## src/rtl/feature_packer_if.sv

```systemverilog
// Handshake bundle between the serial feature source, the packer and the frame consumer.
interface feature_packer_if #(
    parameter int FLOAT = 32,
    parameter int NFEAT = 42,
    parameter int CNT_W = 16
);
    logic [FLOAT-1:0]       in_data;
    logic                   in_valid;
    logic                   in_last;
    logic                   in_ready;
    logic [NFEAT*FLOAT-1:0] feature;
    logic                   frame_valid;
    logic                   frame_ready;
    logic                   err_len;
    logic                   err_clr;
    logic [CNT_W-1:0]       frame_cnt;

    modport master (
        output in_data, in_valid, in_last, frame_ready, err_clr,
        input  in_ready, feature, frame_valid, err_len, frame_cnt
    );

    modport slave (
        input  in_data, in_valid, in_last, frame_ready, err_clr,
        output in_ready, feature, frame_valid, err_len, frame_cnt
    );
endinterface

```

## src/rtl/feature_packer.sv

```systemverilog
// Packs a serial stream of feature words into NFEAT-word frames using two
// ping-pong buffers, so one frame can be filled while the other is consumed.
module feature_packer #(
    parameter int FLOAT = 32,
    parameter int NFEAT = 42,
    parameter int CNT_W = 16
) (
    input  logic              clk,
    input  logic              rst_n,
    feature_packer_if.slave   bus
);
    localparam int WIDX_W = (NFEAT > 1) ? $clog2(NFEAT) : 1;
    localparam logic [WIDX_W-1:0] LAST_IDX = WIDX_W'(NFEAT - 1);

    logic [1:0]        full_q, full_d;
    logic              wr_sel_q, wr_sel_d;
    logic              rd_sel_q, rd_sel_d;
    logic [WIDX_W-1:0] widx_q, widx_d;
    logic              err_len_q, err_len_d;
    logic [CNT_W-1:0]  frame_cnt_q, frame_cnt_d;
    logic [FLOAT-1:0]  mem_q [2][NFEAT];

    logic accept;
    logic consume;
    logic at_last;
    logic len_err;

    assign bus.in_ready    = !full_q[wr_sel_q];
    assign bus.frame_valid = full_q[rd_sel_q];
    assign bus.err_len     = err_len_q;
    assign bus.frame_cnt   = frame_cnt_q;

    genvar gi;
    generate
        for (gi = 0; gi < NFEAT; gi++) begin : g_feature
            assign bus.feature[gi*FLOAT +: FLOAT] = mem_q[rd_sel_q][gi];
        end
    endgenerate

    always_comb begin
        accept  = bus.in_valid && !full_q[wr_sel_q];
        consume = full_q[rd_sel_q] && bus.frame_ready;
        at_last = (widx_q == LAST_IDX);
        len_err = accept && (at_last != bus.in_last);

        full_d      = full_q;
        wr_sel_d    = wr_sel_q;
        rd_sel_d    = rd_sel_q;
        widx_d      = widx_q;
        frame_cnt_d = frame_cnt_q;
        err_len_d   = err_len_q;

        // A consume and a completion never target the same buffer: completion
        // needs full[wr_sel]=0 while consume needs full[rd_sel]=1.
        if (consume) begin
            full_d[rd_sel_q] = 1'b0;
            rd_sel_d         = !rd_sel_q;
            frame_cnt_d      = frame_cnt_q + 1'b1;
        end

        if (accept) begin
            if (at_last) begin
                full_d[wr_sel_q] = 1'b1;
                wr_sel_d         = !wr_sel_q;
                widx_d           = '0;
            end else if (bus.in_last) begin
                widx_d = '0;
            end else begin
                widx_d = widx_q + 1'b1;
            end
        end

        if (bus.err_clr) begin
            err_len_d = 1'b0;
        end else if (len_err) begin
            err_len_d = 1'b1;
        end
    end

    always_ff @(posedge clk) begin
        if (!rst_n) begin
            full_q      <= '0;
            wr_sel_q    <= 1'b0;
            rd_sel_q    <= 1'b0;
            widx_q      <= '0;
            err_len_q   <= 1'b0;
            frame_cnt_q <= '0;
        end else begin
            full_q      <= full_d;
            wr_sel_q    <= wr_sel_d;
            rd_sel_q    <= rd_sel_d;
            widx_q      <= widx_d;
            err_len_q   <= err_len_d;
            frame_cnt_q <= frame_cnt_d;
        end
    end

    // Storage is never reset; contents only matter once the buffer's full flag is set.
    always_ff @(posedge clk) begin
        if (accept) begin
            mem_q[wr_sel_q][widx_q] <= bus.in_data;
        end
    end
endmodule

```

## src/flat_wrapper.sv

```systemverilog
// flat-port wrapper written by rule: the top's interface ports become plain ports
module feature_packer_flat 
#(
    parameter int FLOAT = 32,
    parameter int NFEAT = 42,
    parameter int CNT_W = 16
)
  (clk, rst_n, bus_in_data, bus_in_valid, bus_in_last, bus_frame_ready, bus_err_clr, bus_in_ready, bus_feature, bus_frame_valid, bus_err_len, bus_frame_cnt);
  feature_packer_if #(.FLOAT(FLOAT), .NFEAT(NFEAT), .CNT_W(CNT_W)) bus_i ();
  input  logic clk;
  input  logic rst_n;
  input wire logic [$bits(bus_i.in_data)-1:0] bus_in_data;
  input wire logic [$bits(bus_i.in_valid)-1:0] bus_in_valid;
  input wire logic [$bits(bus_i.in_last)-1:0] bus_in_last;
  input wire logic [$bits(bus_i.frame_ready)-1:0] bus_frame_ready;
  input wire logic [$bits(bus_i.err_clr)-1:0] bus_err_clr;
  output wire logic [$bits(bus_i.in_ready)-1:0] bus_in_ready;
  output wire logic [$bits(bus_i.feature)-1:0] bus_feature;
  output wire logic [$bits(bus_i.frame_valid)-1:0] bus_frame_valid;
  output wire logic [$bits(bus_i.err_len)-1:0] bus_err_len;
  output wire logic [$bits(bus_i.frame_cnt)-1:0] bus_frame_cnt;
  assign bus_i.in_data = bus_in_data;
  assign bus_i.in_valid = bus_in_valid;
  assign bus_i.in_last = bus_in_last;
  assign bus_i.frame_ready = bus_frame_ready;
  assign bus_i.err_clr = bus_err_clr;
  assign bus_in_ready = bus_i.in_ready;
  assign bus_feature = bus_i.feature;
  assign bus_frame_valid = bus_i.frame_valid;
  assign bus_err_len = bus_i.err_len;
  assign bus_frame_cnt = bus_i.frame_cnt;
  feature_packer #(.FLOAT(FLOAT), .NFEAT(NFEAT), .CNT_W(CNT_W)) u_core (.clk(clk), .rst_n(rst_n), .bus(bus_i));
endmodule
```

## config.mk

```make
export PLATFORM = asap7
export DESIGN_NAME = feature_packer_flat
export DESIGN_NICKNAME = d
export VERILOG_FILES = /design/src/rtl/feature_packer_if.sv /design/src/rtl/feature_packer.sv /design/src/flat_wrapper.sv
export SDC_FILE = /design/constraint.sdc
export NUM_CORES = 2
export LEC_CHECK = 0
export CORE_AREA = 1.5 1.5 98 74.1
export CORNER = TC
export DETAILED_ROUTE_END_ITERATION = 8
export DIE_AREA = 0 0 99.5 75.6
export DONT_BUFFER_PORTS = 1
export GPL_ROUTABILITY_DRIVEN = 0
export PLACE_DENSITY = 0.52
export SKIP_CTS_REPAIR_TIMING = 1
export SYNTH_ARGS = -nofsm -noshare
export SYNTH_HDL_FRONTEND = slang
export SYNTH_SLANG_ARGS = --single-unit
```

## constraint.sdc

```tcl
# times in ps, capacitances in fF
create_clock -name clk -period 346 [get_ports clk]
set_input_delay 34.6 -clock clk [delete_from_list [all_inputs] [get_ports clk]]
set_output_delay 34.6 -clock clk [all_outputs]
set_load 1 [all_outputs]
```

* Word level (Yosys, flattened, before mapping)
Memories as Yosys holds them, arrays and structs flattened. A register that Yosys moved wholly into a read port is not among the register bits.
Cells that the tools add are included.
** Operators by class
- Reductions and logical operators :: 11
- Order comparisons :: 6
- Bitwise gates (word level) :: 5
- Add/subtract/negate cells :: 2
- Multiplexer cells :: 19
- Equal/unequal tests :: 2
** Operators by type and width (count)
- 1344-bit two-way mux :: 1
- 32-bit demux with 6-bit select :: 1
- 32-bit two-way mux :: 1
- 16-bit by 1-bit adder with 16-bit output, second input constant :: 1
- 6-bit two-way mux :: 2
- 1-bit two-way mux :: 9
- 7-bit >= comparator, second input constant :: 1
- 7-bit by 1-bit less-than comparator with 1-bit output, second input constant :: 1
- 6-bit inverter with 7-bit output :: 1
- 6-bit by 1-bit adder with 6-bit output, second input constant :: 1
- 6-bit == test, second input constant :: 1
- 1-bit logical AND :: 6
- 2-bit two-way mux :: 3
- 1-bit by 2-bit less-than comparator with 1-bit output, second input constant :: 2
- 1-bit logical NOT :: 3
- 2-bit AND :: 1
- 1-bit demux with 1-bit select :: 2
- 1-bit >= comparator, second input constant :: 2
- 2-bit inverter :: 1
- 2-bit bitwise OR :: 1
- 2-bit AND reduction :: 1
- 2-bit OR reduction :: 1
- 1-bit != test :: 1
- 1-bit inverter :: 1
** Word-level totals
- Register bits :: 27
- Output and inout bits :: 1363
- Logic and storage cells :: 52
- Memories :: 1
- Input bits :: 38
- Memory bits (writable) :: 2688
** Memories
- u_core.mem_q :: depth 2, width 1344, read ports 1, clocked after Yosys merged registers in 1, write ports 1, RTL line feature_packer.sv:21 : logic [FLOAT-1:0] mem_q [2][NFEAT];

* Depth between registers and ports, before layout
- Depth in word-level cells :: 10
- Gate-level depth with buffers :: 10
- Gate-level depth less buffers :: 6

* Least setup slack after synthesis
OpenSTA, ideal clock, no wires.
- Path type :: register -> register
- Start :: register u_core.wr_sel_q
- End :: memory u_core.mem_q[1][64] in the netlist's numbering
- Setup time :: 18.2 ps
- Cell stages (with the launch flop) :: 10
- Arrival time :: 285.8 ps
- Slack :: 42.1 ps
- Required time :: 327.8 ps
- Cells stage by stage :: DFFHQNx1 INVx1 AOI21x1 INVx3 AND4x2 BUFx6f BUFx12f BUFx6f AND3x1 AO21x2
** Between the ends
- Word-level cells in the longest chain between the ends :: 6
** RTL lines
- start: declaration :: RTL line feature_packer.sv:16 : logic wr_sel_q, wr_sel_d;
- start signal: assignment :: RTL line feature_packer.sv:90 : wr_sel_q <= wr_sel_d;
- 1-bit two-way mux (implied by the code) (2 in series) :: RTL line feature_packer.sv:41 : accept = bus.in_valid && !full_q[wr_sel_q];
- 1-bit logical NOT :: RTL line feature_packer.sv:41
- 1-bit logical AND :: RTL line feature_packer.sv:41
- 1-bit two-way mux :: RTL line feature_packer.sv:100 : if (accept) begin
- 1344-bit two-way mux (implied by the code) :: RTL line feature_packer.sv:101 : mem_q[wr_sel_q][widx_q] <= bus.in_data;
- end: declaration :: RTL line feature_packer.sv:21
Parallel ways exist; a longest one is shown, timed or not. The select of a mux whose other input is x is not followed.

==> results.md <==
- The run finished, with violations left.
- The final reports fail on hold timing, slew limit, setup timing.
- The later-pin clock latency in the skew report is 139 ps.
- The maximum clock frequency is 2079 MHz.
- The number of global-route vias before repair came to approximately 95000.
- Compared with the post-synthesis result, the final layout area differs by 7.749%.
- Setup slack on the critical path of the routed design comes to -135.1 ps.
- The detailed-route vias per instance is 8.093.
- Measured against its own limit, the worst slew margin works out to -8.817%.
- The design draws 20.02 mW.
- The H-tree depth is 4.
- At the pin with the least slew margin, the transition time is 348.2 ps.
- The cell at the root of the clock tree is BUFx24_ASAP7_75t_R.
- The wire length of the first global-routing pass is 75.30 mm.
- The final-report max-slew violation count is 12.
- The total routing usage reported by global routing is a little under 9%.
- The library cell used most frequently in the layout, excluding fill and tap cells, is DFFHQNx1_ASAP7_75t_R.
- For this block, the routed nets add up to 58.17 mm of wire.
- The post-CTS clock slew at the launch and capture registers of the worst setup and hold paths is 20 ps.
- The total nets after synthesis is 13825.
- Of the synthesized area, sequential elements account for a little under half.
- The die height is 75.60 um.
- Synthesis inferred 2716 register bits.
- During placement, the flow inserted port buffers numbering 0.
- After layout, the worst path uses 139.0% of the clock period.
- The mean area per synthesized cell is 0.1261 um^2.
- Final hold analysis gives a worst-case slack of -0.8257 ps.
- The final clock skew is 17.35 ps.
- The worst hold path class is in -> reg.
- Entering global routing, the biggest net connects ~110 pins.
- In this run the horizontal extent of the chip is 99.50 um.
- The critical path data arrival time is 446 ps.
- Setup violations remaining at the end of the flow were counted as 1653.
- The nature of the critical path endpoint is an output port.
- Setup repair after global routing could not meet its margin everywhere.
- In this run the deepest clock path goes through 4 buffers.
- The kind of critical path is reg -> out.
- The sum of net half-perimeters after detailed placement is just under 40 mm.
- The number of design-rule violations left by the first detailed-router iteration is 2747.
- The repair_antennas step left the layout with diodes totalling 0.
- TritonCTS built the clock tree.
- The iteration count of the initial detailed-routing pass is 5.
- Counting every sink on the clock net gives 2716.
- The remaining design rule violation count is 0.
- In this run the core area contains between 200 and 300 standard-cell rows.
- In this run, CTS created clock tree buffers numbering 154.
- The die covers 0.007522 mm^2.
- The mean routed wirelength per cell is 4.016 um.
- The static leakage power is around 2000 nW.
- In this run the cell area of the synthesized design comes to 0.001739 mm^2.
- After the flow finishes, the layout carries non-filler instances totaling around 14000.
- For the final routed database, the setup TNS stands at -119609 ps.
- The starting density of the core is 24.92%.
- Pin placement for this block handled 1401 I/O pins.
- After detailed placement, the design holds a cell count of 14000.
- The power per standard cell area is 10680 mW/mm^2.
- The number of standard cells after synthesis is 13787.
- Summing over every cut layer, the via total after detailed routing is 117241.
- The number of nets with antenna violations after detailed routing is 0.
- The number of different library cells used by synthesis comes to 35.
- The final count of hold timing violations was 2.
- Global routing finished with a remaining overflow of 0.
- The element type at the critical path start is a flop.
- The region available for standard cell placement spans 0.006979 mm^2.
- The tool flagged a number of max-cap violations equal to 0.
- The largest fanout on the critical path is 85.
- For this run, the number of Yosys warnings is 1.
- The number of nets in the layout is 13466.
- The required time of the critical path is approximately 310 ps.
- VDD sags by at most 5.583 mV.
- For the finished layout, the period the worst path requires is between 400 and 500 ps.
- In the layout the commonest cells are DFFHQNx1_ASAP7_75t_R, AO21x1_ASAP7_75t_R, INVx1_ASAP7_75t_R, OA21x2_ASAP7_75t_R, NAND2x1_ASAP7_75t_R.
- Of the cells placed in the final design, the portion with a size suffix greater than 1 is roughly a fifth.
==> logic make-up after synthesis <==
group           count (synthesis)  synth area share [%]
buf+inv                      2804                 9.825
flops                        2716                 45.54
simple gates                 3169                 15.99
xor+xnor                        8               0.07377
compound gates               5090                 28.57
==> cell type report <==
cell class	count	area, um^2
Fill cell	29677	5105
Sequential cell	2716	792.0
Clock buffer	231	79.26
Clock inverter	42	8.777
Timing Repair Buffer	817	122.1
Inverter	1472	64.41
Tap cell	941	27.44
Multi-Input combinational cell	8267	780.0
==> registers in the layout, indices dropped and copies added, names as in the netlist, named ones only <==
name / cells
u_core.wr_sel_q: 1
u_core.widx_q: 6
u_core.rd_sel_q: 1
u_core.bus.frame_cnt: 16
u_core.full_q: 2
u_core.bus.err_len: 1
u_core.mem_q: 2688
==> path summary, 6_finish.rpt <==
path | start | slack, ps | cells after the start | end
worst max register to register | u_core.widx_q[2]$_SDFFE_PN0P_ | -14 | 8 | u_core.mem_q[0][152]$_DFFE_PP_
worst max-delay path | flop | -135 | 5 | bus_feature[1233]
worst min register to register | u_core.mem_q[1][282]$_DFFE_PP_ | 65 | 2 | u_core.mem_q[1][282]$_DFFE_PP_
worst min-delay path | bus_in_data[26] | -0.8 | 1 | u_core.mem_q[0][922]$_DFFE_PP_
==> power by group <==
part	switching, mW	total, mW	internal (mW)
combinational	0.746	1.41	0.659
sequential	0.176	9.80	9.63
clock	3.61	8.81	5.20
total	4.53	20.0	15.5
==> critical path, stage by stage (launching register included) <==
cell and delay, ps:
DFFHQNx3_ASAP7_75t_R 74, BUFx6f_ASAP7_75t_R 29, BUFx6f_ASAP7_75t_R 27, BUFx24_ASAP7_75t_R 47, NAND2x1_ASAP7_75t_R 33, OA21x2_ASAP7_75t_R 29
==> Yosys cell counts <==
master                   n  share of area (%)
INVx3_ASAP7_75t_R        1             0.0042
INVx1_ASAP7_75t_R     1471                3.7
BUFx4f_ASAP7_75t_R      55               0.37
OAI22x1_ASAP7_75t_R      1             0.0084
BUFx5_ASAP7_75t_R       16               0.11
OA211x2_ASAP7_75t_R      7              0.047
BUFx3_ASAP7_75t_R      227                1.1
OA21x2_ASAP7_75t_R    1379                8.1
AO21x1_ASAP7_75t_R    2620                 13
AND2x4_ASAP7_75t_R       1             0.0084
BUFx2_ASAP7_75t_R      991                4.2
XNOR2x2_ASAP7_75t_R      8              0.074
NOR3x1_ASAP7_75t_R       1             0.0092
OR5x1_ASAP7_75t_R        4              0.027
AO31x2_ASAP7_75t_R       1              0.013
AOI21x1_ASAP7_75t_R   1029                6.9
AO21x2_ASAP7_75t_R      40               0.23
BUFx4_ASAP7_75t_R        7              0.041
BUFx6f_ASAP7_75t_R      35               0.29
AND5x1_ASAP7_75t_R       8              0.054
AND3x1_ASAP7_75t_R     374                1.9
DFFHQNx1_ASAP7_75t_R  2716                 46
AOI211x1_ASAP7_75t_R     1              0.010
OR4x1_ASAP7_75t_R        3              0.018
AND2x2_ASAP7_75t_R      79               0.40
OAI21x1_ASAP7_75t_R     11              0.074
NOR2x1_ASAP7_75t_R    1285                6.5
AND5x2_ASAP7_75t_R       1              0.017
AND4x1_ASAP7_75t_R      10              0.059
BUFx12f_ASAP7_75t_R      1              0.015
AND4x2_ASAP7_75t_R       1             0.0067
OR3x1_ASAP7_75t_R       10              0.050
AO211x2_ASAP7_75t_R      1              0.013
NAND2x1_ASAP7_75t_R   1390                7.0
OR2x2_ASAP7_75t_R        2              0.010
==> through the flow <==
stage	setup WS, ps	utilization (%)	hold slack (ps)	area [um^2]
2_1_floorplan	42.09	-	40.83	1739
3_3_place_gp	-1.366	25.14	38.49	1754
3_5_place_dp	-0.9734	25.15	39.30	1755
4_1_cts	-154.5	26.41	-148.0	1843
5_1_grt	-168.7	26.85	-0.3464	1874
6_report	-135.1	26.85	-0.8257	1874
==> per-layer routing <==
| metal | track usage, % | vias to the layer above | wire (um) |
|---|---|---|---|
| M7 | 0 | - | 0 |
| M6 | 0 | 0 | 52 |
| M5 | 2.309 | 16 | 2590 |
| M4 | 4.421 | 1173 | 7110 |
| M3 | 15.97 | 5966 | 25420 |
| M2 | 19.87 | 66579 | 23000 |
| M1 | - | 43507 | - |
Power figures use the tool's default switching activity.
